## src/rtl/uart_rx_fr.sv

```systemverilog
// uart_rx_fr: parametrised mid-bit sampling UART receiver with glitch
// rejection, parity/framing/overrun flags and a held-word read handshake.
module uart_rx_fr #(
    parameter int CLKS_PER_BIT = 10417,
    parameter int DATA_BITS    = 8,
    parameter int PARITY       = 0,
    parameter int STOP_BITS    = 1
) (
    input  logic                 clk,
    input  logic                 rst,
    input  logic                 en,
    input  logic                 rx,
    input  logic                 rd,
    output logic [DATA_BITS-1:0] dout,
    output logic                 valid,
    output logic                 parity_err,
    output logic                 frame_err,
    output logic                 overrun,
    output logic                 busy
);
    localparam int CW   = $clog2(CLKS_PER_BIT);
    localparam int NW   = $clog2(DATA_BITS + 1);
    localparam int HALF = CLKS_PER_BIT / 2;

    localparam logic [CW-1:0] HALF_M1 = CW'(HALF - 1);
    localparam logic [CW-1:0] FULL_M1 = CW'(CLKS_PER_BIT - 1);
    localparam logic [NW-1:0] LAST_D  = NW'(DATA_BITS - 1);
    localparam logic [NW-1:0] LAST_S  = NW'(STOP_BITS - 1);
    localparam logic          ODD     = (PARITY == 1);

    typedef enum logic [2:0] {
        S_IDLE,
        S_START,
        S_DATA,
        S_PARITY,
        S_STOP
    } state_t;

    state_t               state, state_n;
    logic                 rx_q, rxs;
    logic [CW-1:0]        bctr, bctr_n;
    logic [NW-1:0]        nbit, nbit_n;
    logic [DATA_BITS-1:0] sh, sh_n;
    logic                 perr, perr_n;
    logic                 ferr, ferr_n;
    logic                 armed, armed_n;
    logic                 commit;
    logic                 tick_half, tick_full;

    assign tick_half = (bctr == HALF_M1);
    assign tick_full = (bctr == FULL_M1);

    always_ff @(posedge clk) begin
        if (rst) begin
            rx_q <= 1'b1;
            rxs  <= 1'b1;
        end else begin
            rx_q <= rx;
            rxs  <= rx_q;
        end
    end

    always_comb begin
        state_n = state;
        bctr_n  = bctr + 1'b1;
        nbit_n  = nbit;
        sh_n    = sh;
        perr_n  = perr;
        ferr_n  = ferr;
        armed_n = armed;
        commit  = 1'b0;
        unique case (state)
            S_IDLE: begin
                bctr_n = '0;
                nbit_n = '0;
                perr_n = 1'b0;
                ferr_n = 1'b0;
                if (rxs)
                    armed_n = 1'b1;
                if (en && armed && !rxs)
                    state_n = S_START;
            end
            S_START: begin
                if (tick_half) begin
                    bctr_n  = '0;
                    state_n = rxs ? S_IDLE : S_DATA;
                end
            end
            S_DATA: begin
                if (tick_full) begin
                    bctr_n = '0;
                    sh_n   = {rxs, sh[DATA_BITS-1:1]};
                    nbit_n = nbit + 1'b1;
                    if (nbit == LAST_D) begin
                        nbit_n  = '0;
                        state_n = (PARITY != 0) ? S_PARITY : S_STOP;
                    end
                end
            end
            S_PARITY: begin
                if (tick_full) begin
                    bctr_n  = '0;
                    perr_n  = ((^sh) ^ rxs) != ODD;
                    state_n = S_STOP;
                end
            end
            S_STOP: begin
                if (tick_full) begin
                    bctr_n = '0;
                    nbit_n = nbit + 1'b1;
                    if (!rxs)
                        ferr_n = 1'b1;
                    if (nbit == LAST_S) begin
                        commit  = 1'b1;
                        state_n = S_IDLE;
                        // a low stop bit may be a break: wait for idle high
                        if (ferr_n)
                            armed_n = 1'b0;
                    end
                end
            end
            default: state_n = S_IDLE;
        endcase
        if (state != S_IDLE && !en) begin
            state_n = S_IDLE;
            bctr_n  = '0;
            armed_n = armed;
            commit  = 1'b0;
        end
    end

    always_ff @(posedge clk) begin
        if (rst) begin
            state <= S_IDLE;
            bctr  <= '0;
            nbit  <= '0;
            sh    <= '0;
            perr  <= 1'b0;
            ferr  <= 1'b0;
            armed <= 1'b1;
            busy  <= 1'b0;
        end else begin
            state <= state_n;
            bctr  <= bctr_n;
            nbit  <= nbit_n;
            sh    <= sh_n;
            perr  <= perr_n;
            ferr  <= ferr_n;
            armed <= armed_n;
            busy  <= (state_n != S_IDLE);
        end
    end

    always_ff @(posedge clk) begin
        if (rst) begin
            dout       <= '0;
            valid      <= 1'b0;
            parity_err <= 1'b0;
            frame_err  <= 1'b0;
            overrun    <= 1'b0;
        end else if (commit && valid && !rd) begin
            overrun <= 1'b1;
        end else if (commit) begin
            dout       <= sh;
            parity_err <= perr;
            frame_err  <= ferr_n;
            valid      <= 1'b1;
            if (rd)
                overrun <= 1'b0;
        end else if (rd && valid) begin
            valid   <= 1'b0;
            overrun <= 1'b0;
        end
    end
endmodule

```

## config.mk

```make
export PLATFORM = asap7
export DESIGN_NAME = uart_rx_fr
export DESIGN_NICKNAME = d
export VERILOG_FILES = /design/src/rtl/uart_rx_fr.sv
export SDC_FILE = /design/constraint.sdc
export NUM_CORES = 1
export LEC_CHECK = 0
export ABC_AREA = 1
export BUFFER_PORTS_ARGS = -buffer_cell BUFx2_ASAP7_75t_R
export CORE_UTILIZATION = 61
export CORNER = BC
export CTS_CLUSTER_SIZE = 24
export DETAILED_ROUTE_END_ITERATION = 10
export PLACE_DENSITY = 0.82
export SKIP_LAST_GASP = 1
export SLEW_MARGIN = 5
export SYNTH_ARGS = -nofsm -noshare
export SYNTH_HDL_FRONTEND = slang
export SYNTH_SLANG_ARGS = --single-unit
```

## constraint.sdc

```tcl
# times in ps, capacitances in fF
create_clock -name clk -period 210 [get_ports clk]
set_input_delay 42 -clock clk [delete_from_list [all_inputs] [get_ports clk]]
set_output_delay 42 -clock clk [all_outputs]
set_load 2 [all_outputs]
```

# --- Yosys cells after proc, flatten, opt, wreduce, memory -nomap -nowiden ---
# Cells that the tools add are included.
totals:
  register_bits: 47
  latchBits: 0
  ramBits: 0
  romBits: 0
  output_inout_bits: 13
  word_cells: 100
  mem_count: 0
op_classes:
  add_sub_neg: 2
  mul: 0
  div: 0
  n_lt_le_gt_ge: 0
  eq_ne: 14
  n_shift: 0
  muxes: 38
  n_bitwise: 3
  n_reduce_logical: 28
op_table:
  columns: ["cell", "count"]
  rows:
  - ["14-bit one-hot mux with 3 select lines", 1]
  - ["14-bit 2-to-1 mux", 2]
  - ["3-bit 2-to-1 mux", 8]
  - ["1-bit 2-to-1 mux", 18]
  - ["3-bit one-hot mux with 5 select lines", 1]
  - ["14-bit by 1-bit adder with 14-bit output, second input constant", 1]
  - ["14-bit by 13-bit == test with 1-bit output, second input constant", 1]
  - ["14-bit == test, second input constant", 1]
  - ["4-bit 2-to-1 mux", 3]
  - ["2-bit != test, second input constant", 6]
  - ["4-bit one-hot mux with 3 select lines", 1]
  - ["3-bit nonzero test", 4]
  - ["2-bit AND reduction", 5]
  - ["8-bit XOR reduction", 1]
  - ["3-bit by 2-bit == test with 1-bit output, second input constant", 2]
  - ["1-bit logical AND", 6]
  - ["1-bit one-hot mux with 2 select lines", 3]
  - ["6-bit AND reduction", 1]
  - ["2-bit nonzero test", 3]
  - ["4-bit by 1-bit adder with 4-bit output, second input constant", 1]
  - ["4-bit by 3-bit == test with 1-bit output, second input constant", 1]
  - ["4-bit logical NOT", 1]
  - ["3-bit by 1-bit == test with 1-bit output, second input constant", 1]
  - ["3-bit == test, second input constant", 1]
  - ["9 further kinds", 12]

# --- Longest topological paths before layout ---
# Gate-level depths: netlist of the first run.
logic_depth:
  depth_word: 9
  mapped_depth: 11
  mapped_depth_nobuf: 10

# --- Worst setup path before layout of the first run ---
# No wires, ideal clock.
synth_path:
  path_type: "register -> register"
  startpoint: "register bctr[8]"
  endpoint: "register bctr[7]"
  t_arrival_ps: 189.7
  required_ps: 194.9
  setup_slack_ps: 5.2
  path_stages_with_launch: 10
  cell_sequence: "DFFHQNx1 -> NAND2x2 -> NOR2x1 -> NAND2x2 -> NOR2x2 -> NOR2x2 -> NOR2x1 -> AOI21x1 -> BUFx6f -> AND3x4"
synth_between:
  elab_chain_len: 3
  elab_cells_between_ends: 5
synth_lines:
  columns: ["element", "line", "text"]
  rows:
  - ["start: declaration", "41", "logic [CW-1:0] bctr, bctr_n;"]
  - ["start signal: assignment", "144", "bctr <= bctr_n;"]
  - ["14-bit by 13-bit == test with 1-bit output or 14-bit == test (tied branches)", "50, 51", null]
  - ["14-bit 2-to-1 mux, on equally long branches", null, null]
  - ["14-bit one-hot mux with 3 select lines *", "72", "unique case (state)"]
# Mark *: on every way between the ends. The rest lies on a longest branch, timed or not.
# A chain may end at the register's enable or synchronous reset.

# --- Worst setup path after layout of the first run ---
layout_path:
  startpoint: "register state[0]"
  endpoint: "register bctr[4]"
layout_between:
  elab_chain_len: 3
  elab_cells_between_ends: 10
layout_lines:
  columns: ["element", "line", "text"]
  rows:
  - ["start: declaration", "39", "state_t state, state_n;"]
  - ["start signal: assignment", "143", "state <= state_n;"]
  - ["3-bit == test, or another cell as far along", "72", null]
  - ["3-bit OR reduction (no source line) or 1-bit logical AND (tied branches)", null, null]
  - ["14-bit one-hot mux with 3 select lines or 2-bit OR reduction (tied branches)", null, null]
# Several ways; a longest one is shown, not always the timed one.

==> metrics list, run 1 <==
- Iteration-0 DRC count of the detailed router: 45
- Adder-cell share of the synthesized area: 0%
* Remaining global-route overflow: 0
- Number of failing setup endpoints in the final timing report: 0
- Final WL: roughly 580 µm
* Pins Over Slew Limit: 0
- Routability cong.: 0.5418
- Cell Count Post-Placement: approximately 400
- Entering global routing, the biggest net connects 16 pins.
- For this configuration, the core starts out at a cell density of between 60% and 70%.
- After the flow finishes, the layout carries non-filler instances totaling approximately 410.
- The tree is rooted in a BUFx2.
- Compound-Gate Fraction of Synth Area: approximately a fifth
* Overall via count from detail_route: roughly 2500
- Global-route wire length before repair: 1014 µm
- After routing, the total negative slack on setup checks comes to 0 ps.
* NumNets Final: 359
* Number of port buffers: 17
- Routed vias/inst: between 6 and 7
- The worst pin sits at a relative slew slack of between 70% and 80%.
* Number of antenna-violating nets in the routed design: 0
* Die H: about 10 µm
- In this run the standard cell core region covers 63.00 µm².
- The H-tree was split into 2 levels.
- For the pin with the worst max-slew slack, the measured transition is 86.39 ps.
- The clock passes through at most 2 buffers.
- The synthesized design devotes to its leading area cell type between 30% and 40% of total area.
- Before antenna repair, the detailed router went through 4 iterations.
- Cell row count: 29
- The synthesized design spends more area on one cell type than any other, namely DFFHQNx1.
- Ratio of cells with drive above 1 in the final layout: 33.52%
- Cell variety after synth: 30
* Num Clock Sinks: between 40 and 50
- Seq cells post-synth: 47
* Max Fclk: approximately 5 GHz
* Crit path arrival time: around 240 ps
- Area fraction in and, or, nand and nor cells after synthesis: between 30% and 40%
- Largest cells by area after synthesis: DFFHQNx1 34%, NAND2x1 7.6%, NOR2x1 7.2%
- Clock Skew: slightly below 4 ps
- In this run the static leakage power is approximately 30 nW.
- At the worst endpoint, the required time is roughly 240 ps.
- Estimated wirelength of the detail-placed design: roughly 460 µm
- The worst hold path belongs to the class input pin to register.
* Final hold violation count: 0
* Max cap viols: 0
* Clock tree from TritonCTS: done
- STA classifies the critical path startpoint as a register.
* Overall power after layout: between 0.0005 and 0.0006 W
- Share of the yosys chip area belonging to registers: roughly 34%
- Cell area after synthesis: between 40 and 50 µm²
* Result of the run: completed
- Overall global routing resource usage: 7.671%
* Share of the core filled with cells in the final layout: a little over two thirds
* Final non-filler cell area: 44.45 µm²
* CP max FO: 14
- Counting I/O delays and the setup requirement, the final critical path takes 204.3 ps.
* Area post-placement: about 44 µm²
- P per Cell Area: approximately 12000 nW/µm²
- The area growth from synthesis to layout is 10.91%.
- The number of global-route vias before repair came to around 2400.
- Critical path type: register to register
- Routed wire length per instance: roughly 1.4 µm
- Peak supply drop: approximately 0.0045 V
- Nets in the synthesized netlist: around 330
- Number of remaining DRC errors: 0
- Largest family of logic cells by synthesized area: simple AND/OR/NAND/NOR gates
- Period utilisation layout: a little over nine tenths
* Endpoint class of the critical path: register
- Dividing the synthesized area by the synthesized cell count gives 0.1253 µm².
* Setup repair after global routing missed its margin: true
* Clock transition at the registers of the reported paths: between 30 and 40 ps
- Number of buffers added to fix hold violations after cts: 0
- Counting every instance in the synthesized netlist gives 320.
- Skew-Pair Late Insertion Delay: 43 ps
* Diode count: 0
* I/O pins: 18
- DIE WIDTH: 10.11 µm
- Counting the buffers created by CTS gives 5.
* Yosys Warn Count: 1
* Fraction of synthesized cell area in xor and xnor cells: 5.202%
- The floorplan step defined a die boundary enclosing just over 100 µm².
## sequential cells by signal (all words and copies together) (netlist names), 3 cells and up
register,cells
nbit,4
sh,8
dout,8
bctr,14
state,3
## power breakdown
part / leakage [nW] / internal, W / switching [W]
Sequential: 7.71 / 0.000336 / 0.00000101
Clock: 0.424 / 0.0000476 / 0.000120
Combinational: 21.3 / 0.00000818 / 0.0000114
## cell type report
type / count / area [µm²]
clock buffers: 6 / 0.4374
well taps: 58 / 1.691
clock inverters: 2 / 0.2041
fillers: 367 / 18.55
inverters: 53 / 2.406
multi-input cells: 210 / 22.95
repair buffers: 37 / 3.047
flip-flops and latches: 47 / 13.72
## layout by cell type, fill, tap and decap left out, types with 5 or more instances in the layout
cell type,Yosys,final
INVx1,49,49
NOR2x1,33,33
NOR3x1,8,8
BUFx3,2,19
AND3x1,7,7
OAI21x1,17,17
BUFx2,4,23
AND2x2,16,16
NAND2x2,9,9
DFFHQNx1,47,46
XOR2x2,12,12
OA21x2,19,19
NAND2x1,35,35
AO21x1,11,11
NOR2x2,5,5
AOI21x1,21,21
## cell families (layout without fill, tap and decap cells)
group | count (synthesis) | after routing
xor+xnor | 13 | 13
flops | 47 | 47
simple gates | 128 | 128
compound gates | 69 | 69
buf+inv | 63 | 98
## stage by stage
stage	hold slack, ps	setup WS (ps)
after CTS	9.276	6.899
after global routing	6.789	-1.393
after global placement	30.58	12.02
final	10.30	5.681
after detailed placement	31.67	9.753
after floorplan	30.38	5.243
## critical path, stage by stage (launching register included)
cell and delay [ps]:
DFFHQNx1 59, NAND2x2 12, NOR2x1 18, NOR2x1 19
NOR2x1 19, INVx1 11, AOI21x1 12, BUFx6f 17
AND3x1 22
## cells in the mapped netlist
master	n
AND2x2	16
AND2x4	2
AND3x1	7
AND3x4	3
AND4x1	2
AO21x1	11
AOI211x1	1
AOI21x1	21
BUFx2	4
BUFx3	2
BUFx4f	1
BUFx6f	3
DFFHQNx1	47
INVx1	49
INVx2	3
INVx4	1
NAND2x1	35
NAND2x2	9
NAND3x1	3
NOR2x1	33
NOR2x2	5
NOR3x1	8
OA21x2	19
OAI21x1	17
OR2x2	2
OR3x1	1
OR4x1	1
OR5x1	1
XNOR2x2	1
XOR2x2	12
## path summary, 6_finish.rpt
| check | depth (start not counted) | slack, ps | to | startpoint |
|---|---|---|---|---|
| worst max-delay path | 8 | 6 | bctr[4]$_SDFF_PP0_ | state[0]$_SDFF_PP0_ |
| worst min-delay path | 2 | 10 | rx_q$_SDFF_PP1_ | rx |
| worst max register to register | 8 | 6 | bctr[4]$_SDFF_PP0_ | state[0]$_SDFF_PP0_ |
| worst min register to register | 1 | 32 | rxs$_SDFF_PP1_ | rx_q$_SDFF_PP1_ |
## per-layer routing
layer | share of wire [%] | vias to the layer above | GRT usage, % | wire (µm)
M3 | 48 | 90 | 14.78 | 278
M6 | 0 | 0 | 0 | 0
M7 | 0 | - | 0 | 0
M4 | 6.1 | 20 | 2.028 | 35
M5 | 2.6 | 0 | 2.409 | 15
M2 | 43 | 1352 | 18.19 | 247
M1 | - | 1065 | - | -
## timing repair
item                                    in CTS  in global routing
setup buffers                                0                  1
resized for setup                            0                  1
endpoints found under the setup margin       0                 10
Power figures use the tool's default switching activity.
==> inputs of run 2 (changes only) <==
Settings changed: CORE_UTILIZATION 61 to 55, PLACE_DENSITY 0.82 to 0.78.
Clock period 210 ps to 170 ps, I/O delays scaled along.
==> metrics list, run 2 (synthesis results as in run 1) <==
- After floorplanning, the core was sized to cover approximately 71 µm².
- Number of antenna-violating nets in the routed design: 0
- The final reports fail on negative setup slack.
- Routability-driven placement finished with a final weighted congestion of 0.5716.
* Type of origin of the critical path: register
- M3 wire length: ~370 µm
- Ratio of cells with drive above 1 in the final layout: a little under half
* Number of failing setup endpoints in the final timing report: 45
- Walking the worst path, the cells encountered are BUFx6f -> NAND2x2 -> NOR2x2 -> NAND2x2 -> NOR2x2 -> NOR2x2 -> NOR2x1 -> AOI21x1 -> BUFx3 -> OA21x2.
- Filler Cell Count: approximately 330
* Switching portion of total power: 23.09%
- Of all nets on the critical path, the largest fanout is 7.
- Crit path top cell by count: NOR2x2
* Setup repair after global routing missed its margin: true
- Portion of total power attributed to the clock network: 38.5%
- Row generation in the floorplan step produced 31 rows.
* Final hold violation count: 0
- Overall via count from detail_route: approximately 2800
* Result of the run: finished, violations left
- The number of global-route vias before repair is between 2000 and 3000.
- Worst path depth: 10
* I/O pins: 18
- No sink is reached through more buffers than the 2 on the longest clock path.
* Highest-count cells in the layout ignoring fill and taps: 74 x BUFx3, 46 x INVx1, 46 x DFFHQNx1
- The total count of max-transition violations in the final report is 0.
- 0 antenna diodes ended up in the layout.
- Worst hold slack: about 9.7 ps
- Subtracting the final worst setup slack from the clock period gives 193.4 ps.
- At the pin with the least slew margin, the transition time is 76.14 ps.
* Layout overhead on the synthesized area: 30.34%
- Buf+Inv Stages, Crit Path: 2
- Following the worst setup path forward leads to its endpoint at bctr[3]$_SDFF_PP0_.
* Critical path type: register to register
- Combinational logic is responsible for 4.2% of the overall power.
* Number of port buffers: 17
* Effective utilization at floorplan: 56.48%
- Ranked by flip-flop count, first place goes to bctr.
- In this run the critical register-to-register path is captured at bctr[3]$_SDFF_PP0_.
- The worst setup path is captured at a register.
- M4 layer wire length in the routed design: ~33 µm
- Launch point of the critical path: bctr[2]$_SDFF_PP0_
* Global-route wire length before repair: 1166 µm
- Final WL: about 700 µm
* P per Cell Area: roughly 14000 nW/µm²
- Max_slew headroom: around 76%
* NumNets Final: about 420
* Clock transition at the registers of the reported paths: 34 ps
* Estimated wirelength of the detail-placed design: about 500 µm
- Entering global routing, the biggest net connects 17 pins.
- For this run, the total global-route usage over all layers was measured as about 8%.
- Number of remaining DRC errors: 0
- Clock tree synthesis inserted a total of 5 buffers.
- Broken down by cell family, the worst path's largest delay share belongs to simple AND/OR/NAND/NOR gates.
* Routed vias/inst: ~5.7
- Clock tree from TritonCTS: done
- CTS placed an instance of BUFx2 at the clock tree root.
- Largest registers ranked by flip-flop count: bctr (14), dout (8), sh (8)
* Die H: 10.54 µm
- Across the run, the number of max-cap violations was 0.
- Between clock sinks in the finished design, the worst skew comes to roughly 4.3 ps.
* Reg power frac: 57.3%
- For the worst flop-to-flop path, the logic depth is 10.
- Final worst setup slack: -23.40 ps
- Cells fill 73.62% of the core in the end.
* Iteration-0 DRC count of the detailed router: 85
* DIE WIDTH: around 11 µm
- The die covers roughly 110 µm².
- CTS built an H-tree with a depth of 2.
- Number of flip-flops in the largest register: 14
* Leading cell type in the layout, fill and taps excluded: BUFx3
* Worst setup slack for register-to-register paths: -23 ps
* Internal portion of total power: between 0.0005 and 0.0006 W
- Routed wire length per instance: 1.432 µm
* Peak supply drop: 0.005474 V
* Skew-Pair Late Insertion Delay: 43 ps
* Routed length on M2: roughly 280 µm
- For this run the aggregate overflow at the end of global routing stands at 0.
- Standard cell with the maximum stage delay on the critical path: DFFHQNx1
- The worst hold path belongs to the class input pin to register.
- Endpoint required time on the critical path: slightly above 200 ps
* LEAKAGE: between 40 and 50 nW
- Num Clock Sinks: 47
- Net Sw Power: ~0.00017 W
- For this run, the detailed router's first-pass iteration total came to 3.
* Critical register-to-register path startpoint: bctr[2]$_SDFF_PP0_
- Of the available clock period, the critical path in the final layout requires 113.8%.
- Max Fclk: between 5 and 6 GHz
- Delay contributed by the slowest stage of the critical path: around 42 ps
- In the final timing run, aggregate negative setup slack is -712.3 ps.
* Crit path arrival time: between 200 and 250 ps
-- run 2: changes by cell type in the layout (fill, tap and decap cells not counted), sizes merged --
cell	delta
CKINVDC	+1
INV	-1
BUF	+65
-- run 2: timing repair --
item                       CTS  global route
cloned                       1             0
setup buffers               14             4
hold endpoints to repair     0             1
setup endpoints to repair   44            45
hold buffers                 0             1
pin swaps                   31            12
resized for setup           16             7
-- run 2: power by group through the flow --
stage / registers, W / clock network [W] / logic, W
final: 0.000416 / 0.000280 / 0.0000303
after floorplan: 0.000433 / 0 / 0.0000197
after global routing: 0.000417 / 0.000295 / 0.0000317
after CTS: 0.000416 / 0.000283 / 0.0000295
after global placement: 0.000433 / 0 / 0.0000279
after detailed placement: 0.000433 / 0 / 0.0000281
-- run 2: worst reg2reg max path: stages (launching register included) --
cell	delay [ps]
DFFHQNx1	42
BUFx6f	17
NAND2x2	11
NOR2x2	9
NAND2x2	15
NOR2x2	15
NOR2x2	11
NOR2x1	10
AOI21x1	14
BUFx3	22
OA21x2	18
-- run 2: area by class of cell --
class	count	area, µm²	area share (%)
Multi-Input combinational cell	210	23.88	45.72
Sequential cell	47	13.72	26.26
Timing Repair Buffer	102	9.185	17.58
Inverter	53	2.449	4.689
Tap cell	62	1.808	3.461
Clock buffer	6	0.8019	1.535
Clock inverter	2	0.3937	0.7536
-- run 2: worst min-delay path by stage --
stage | start | cells past startpoint | endpoint | slack (ps)
after floorplan | rx_q$_SDFF_PP1_ | 1 | rxs$_SDFF_PP1_ | 30
after global placement | rx_q$_SDFF_PP1_ | 1 | rxs$_SDFF_PP1_ | 31
after detailed placement | rx_q$_SDFF_PP1_ | 1 | rxs$_SDFF_PP1_ | 31
after CTS | rx | 2 | rx_q$_SDFF_PP1_ | 1
after global routing | rst | 2 | rx_q$_SDFF_PP1_ | 8
final | rst | 2 | rx_q$_SDFF_PP1_ | 10
-- run 2: through the flow --
| stage | setup slack [ps] | std cells | instance area (µm²) | total power, W |
|---|---|---|---|---|
| final | -23.40 | 482 | 52.24 | 0.0007268 |
| after global routing | -27.08 | 482 | 52.24 | 0.0007433 |
| after CTS | -17.26 | 477 | 51.28 | 0.0007286 |
| after detailed placement | -24.02 | 454 | 47.98 | 0.0004608 |
| after global placement | -20.16 | 454 | 47.98 | 0.0004606 |
| after floorplan | -34.51 | 320 | 40.12 | 0.0004527 |
-- run 2: layer usage --
metal	GRT usage [%]	vias up	part of all wire, %
M5	1.824	0	1.7
M2	17.40	1474	40
M7	0	-	0
M6	0	0	0
M3	17.13	69	53
M4	1.935	14	4.8
M1	-	1193	-
==> inputs of run 3 (changes only) <==
Settings changed: PLACE_DENSITY 0.78 to 0.8.
==> metrics list, run 3 (synthesis results as in run 1) <==
- Result of the run: finished, violations left
* Failing checks: negative setup slack
* Endpoint required time on the critical path: just over 200 ps
- Number of optimization iterations in the first detailed-route pass: 4
- Cells on worst reg2reg path: 9
* Effective utilization at floorplan: 56.48%
- Crit path arrival time: 229 ps
- Hold WC Path Type: input pin to register
- Setup repair after global routing could not meet its margin everywhere.
- On the worst path, the slowest cell contributes a delay of 49 ps.
- Number of global-route vias before repair: roughly 2700
- Leading cell type in the layout, fill and taps excluded: BUFx3
- Dividing the final minimum period by the clock period gives 112.8%.
* Max_slew headroom: between 70 and 80%
* M4 layer wire length in the routed design: 45 µm
* Overall via count from detail_route: about 2800
- Layout overhead on the synthesized area: 29.07%
- The largest registers in the layout are bctr (14), dout (8), sh (8).
- The worst setup path is captured at a register.
- Type of origin of the critical path: register
- Hold Path End: overrun$_SDFFE_PP0P_
- Series of cell instances along the critical path: NAND2x1 -> NOR2x1 -> NAND2x2 -> NOR2x2 -> NOR2x2 -> NOR2x1 -> AOI21x1 -> BUFx6f -> AND3x4
- The worst setup path is of the register to register kind.
* Final std cells w/o fill: between 400 and 500
- Worst hold slack: roughly 14 ps
- Cell row count: 31
- Final non-filler cell area: 51.73 µm²
- Clock transition at the registers of the reported paths: roughly 37 ps
- CTS buffer count: 5
- Final WL: approximately 700 µm
* Area post-placement: 47.55 µm²
- The detail route stage leaves a number of antenna-violating nets equal to 0.
* Worst setup slack for register-to-register paths: -22 ps
- More flip-flops sit in one register than any other, and that register is bctr.
- Peak supply drop: between 0.006 and 0.007 V
- During placement, the flow inserted port buffers numbering 17.
- In the layout the commonest cells are 73 x BUFx3, 47 x INVx1, 44 x DFFHQNx1.
- At the placement stage, the worst setup path has a slack of -23.17 ps.
* Final hold violation count: 0
- TritonCTS built the clock tree.
- Overall power after layout: 0.0008057 W
- For the pin with the worst max-slew slack, the measured transition is approximately 73 ps.
- Pins Over Slew Limit: 0
- Routed wire length per instance: ~1.5 µm
* Overall global routing resource usage: 8.136%
* CP max FO: 14
- Shortest clock period the worst path allows after layout: 191.8 ps
- End of the worst register-to-register path: bctr[10]$_SDFF_PP0_
- Critical register-to-register path startpoint: bctr[0]$_SDFF_PP0_
- The H-tree was split into 2 levels.
- Routability cong.: 0.5653
* Global-route wire length before repair: roughly 1200 µm
- For this block, wires on M2 add up to approximately 270 µm.
- M3 wire length: between 300 and 400 µm
* Number of remaining DRC errors: 0
* CTS Root Buffer Type: BUFx2
- Iteration-0 DRC count of the detailed router: 19
* Standard cell with the maximum stage delay on the critical path: DFFHQNx1
- In this run the static leakage power is 39.66 nW.
- Ratio of cells with drive above 1 in the final layout: 46.39%
* CORE AREA: 70.96 µm²
- Num Clock Sinks: between 40 and 50
* Max Fclk: 5.214 GHz
* Number of flip-flops in the largest register: 14
* Cell Count Post-Placement: 449
* P per Cell Area: around 16000 nW/µm²
- Diode count: 0
* Skew-Pair Late Insertion Delay: about 44 ps
- Largest net degree at the start of global routing: 17
* Final worst setup slack: -21.81 ps
- Estimated wirelength of the detail-placed design: just over 500 µm
- Clock Skew: slightly below 5 ps
- DIE WIDTH: about 11 µm
- The total overflow left after global routing is 0.
- Die H: 10.54 µm
* Number of failing setup endpoints in the final timing report: 45
- I/O pins: 18
- Dividing the detail-routed via count by the number of cells gives between 5 and 6.
* Number of stages on the worst hold path: 4
* Max cap viols: 0
- The die covers 111.0 µm².
- NumNets Final: 420
- Origin of the worst min-delay path: rd
- The clock passes through at most 2 buffers.
run 3: worst max path at each step:
stage / startpoint / end / cells past startpoint
after floorplan: bctr[11]$_SDFF_PP0_ / bctr[7]$_SDFF_PP0_ / 10
after global placement: bctr[0]$_SDFF_PP0_ / bctr[6]$_SDFF_PP0_ / 9
after detailed placement: bctr[0]$_SDFF_PP0_ / dout[1]$_SDFFE_PP0P_ / 8
after CTS: state[1]$_SDFF_PP0_ / bctr[10]$_SDFF_PP0_ / 8
after global routing: bctr[0]$_SDFF_PP0_ / valid$_SDFFE_PP0P_ / 9
final: bctr[0]$_SDFF_PP0_ / bctr[10]$_SDFF_PP0_ / 9
run 3: layer usage:
metal,GRT usage [%],part of all wire (%),vias to the layer above
M1,-,-,1186
M4,2.118,6.4,14
M2,17.71,39,1504
M3,17.38,52,111
M7,0,0,-
M6,0,0,0
M5,2.052,1.9,0
run 3: layout make-up:
cell class | count | area, µm²
Clock inverter | 1 | 0.1166
Timing Repair Buffer | 97 | 8.573
Fill cell | 302 | 19.23
Multi-Input combinational cell | 211 | 23.79
Inverter | 53 | 2.449
Sequential cell | 47 | 13.75
Tap cell | 62 | 1.808
Clock buffer | 7 | 1.239
run 3: where the power goes:
part	internal, W	total (W)	switching, W
Clock	0.000204	0.000359	0.000156
Sequential	0.000416	0.000417	0.000000783
Combinational	0.0000139	0.0000298	0.0000159
run 3: repair_timing:
item / CTS / global route
gates cloned: 2 / 0
setup buffers: 12 / 8
setup endpoints to repair: 43 / 45
endpoints found under the hold margin: 0 / 1
resized for setup: 14 / 9
hold buffers: 0 / 1
pin swaps: 9 / 11
run 3: worst max-delay path, delay by kind of cell (launching register included):
family | cells | cell delay, ps
flip-flops | 1 | 49
AO/OA/AOI/OAI | 1 | 10
buffers and inverters | 1 | 18
AND/OR/NAND/NOR | 7 | 104
run 3: stage by stage:
stage | utilization [%] | TNS (ps)
6_report | 72.90 | -630.0
4_1_cts | 71.17 | -572.8
5_1_grt | 72.90 | -889.3
3_3_place_gp | 67.00 | -689.9
3_5_place_dp | 67.00 | -801.1
2_1_floorplan | - | -933.4
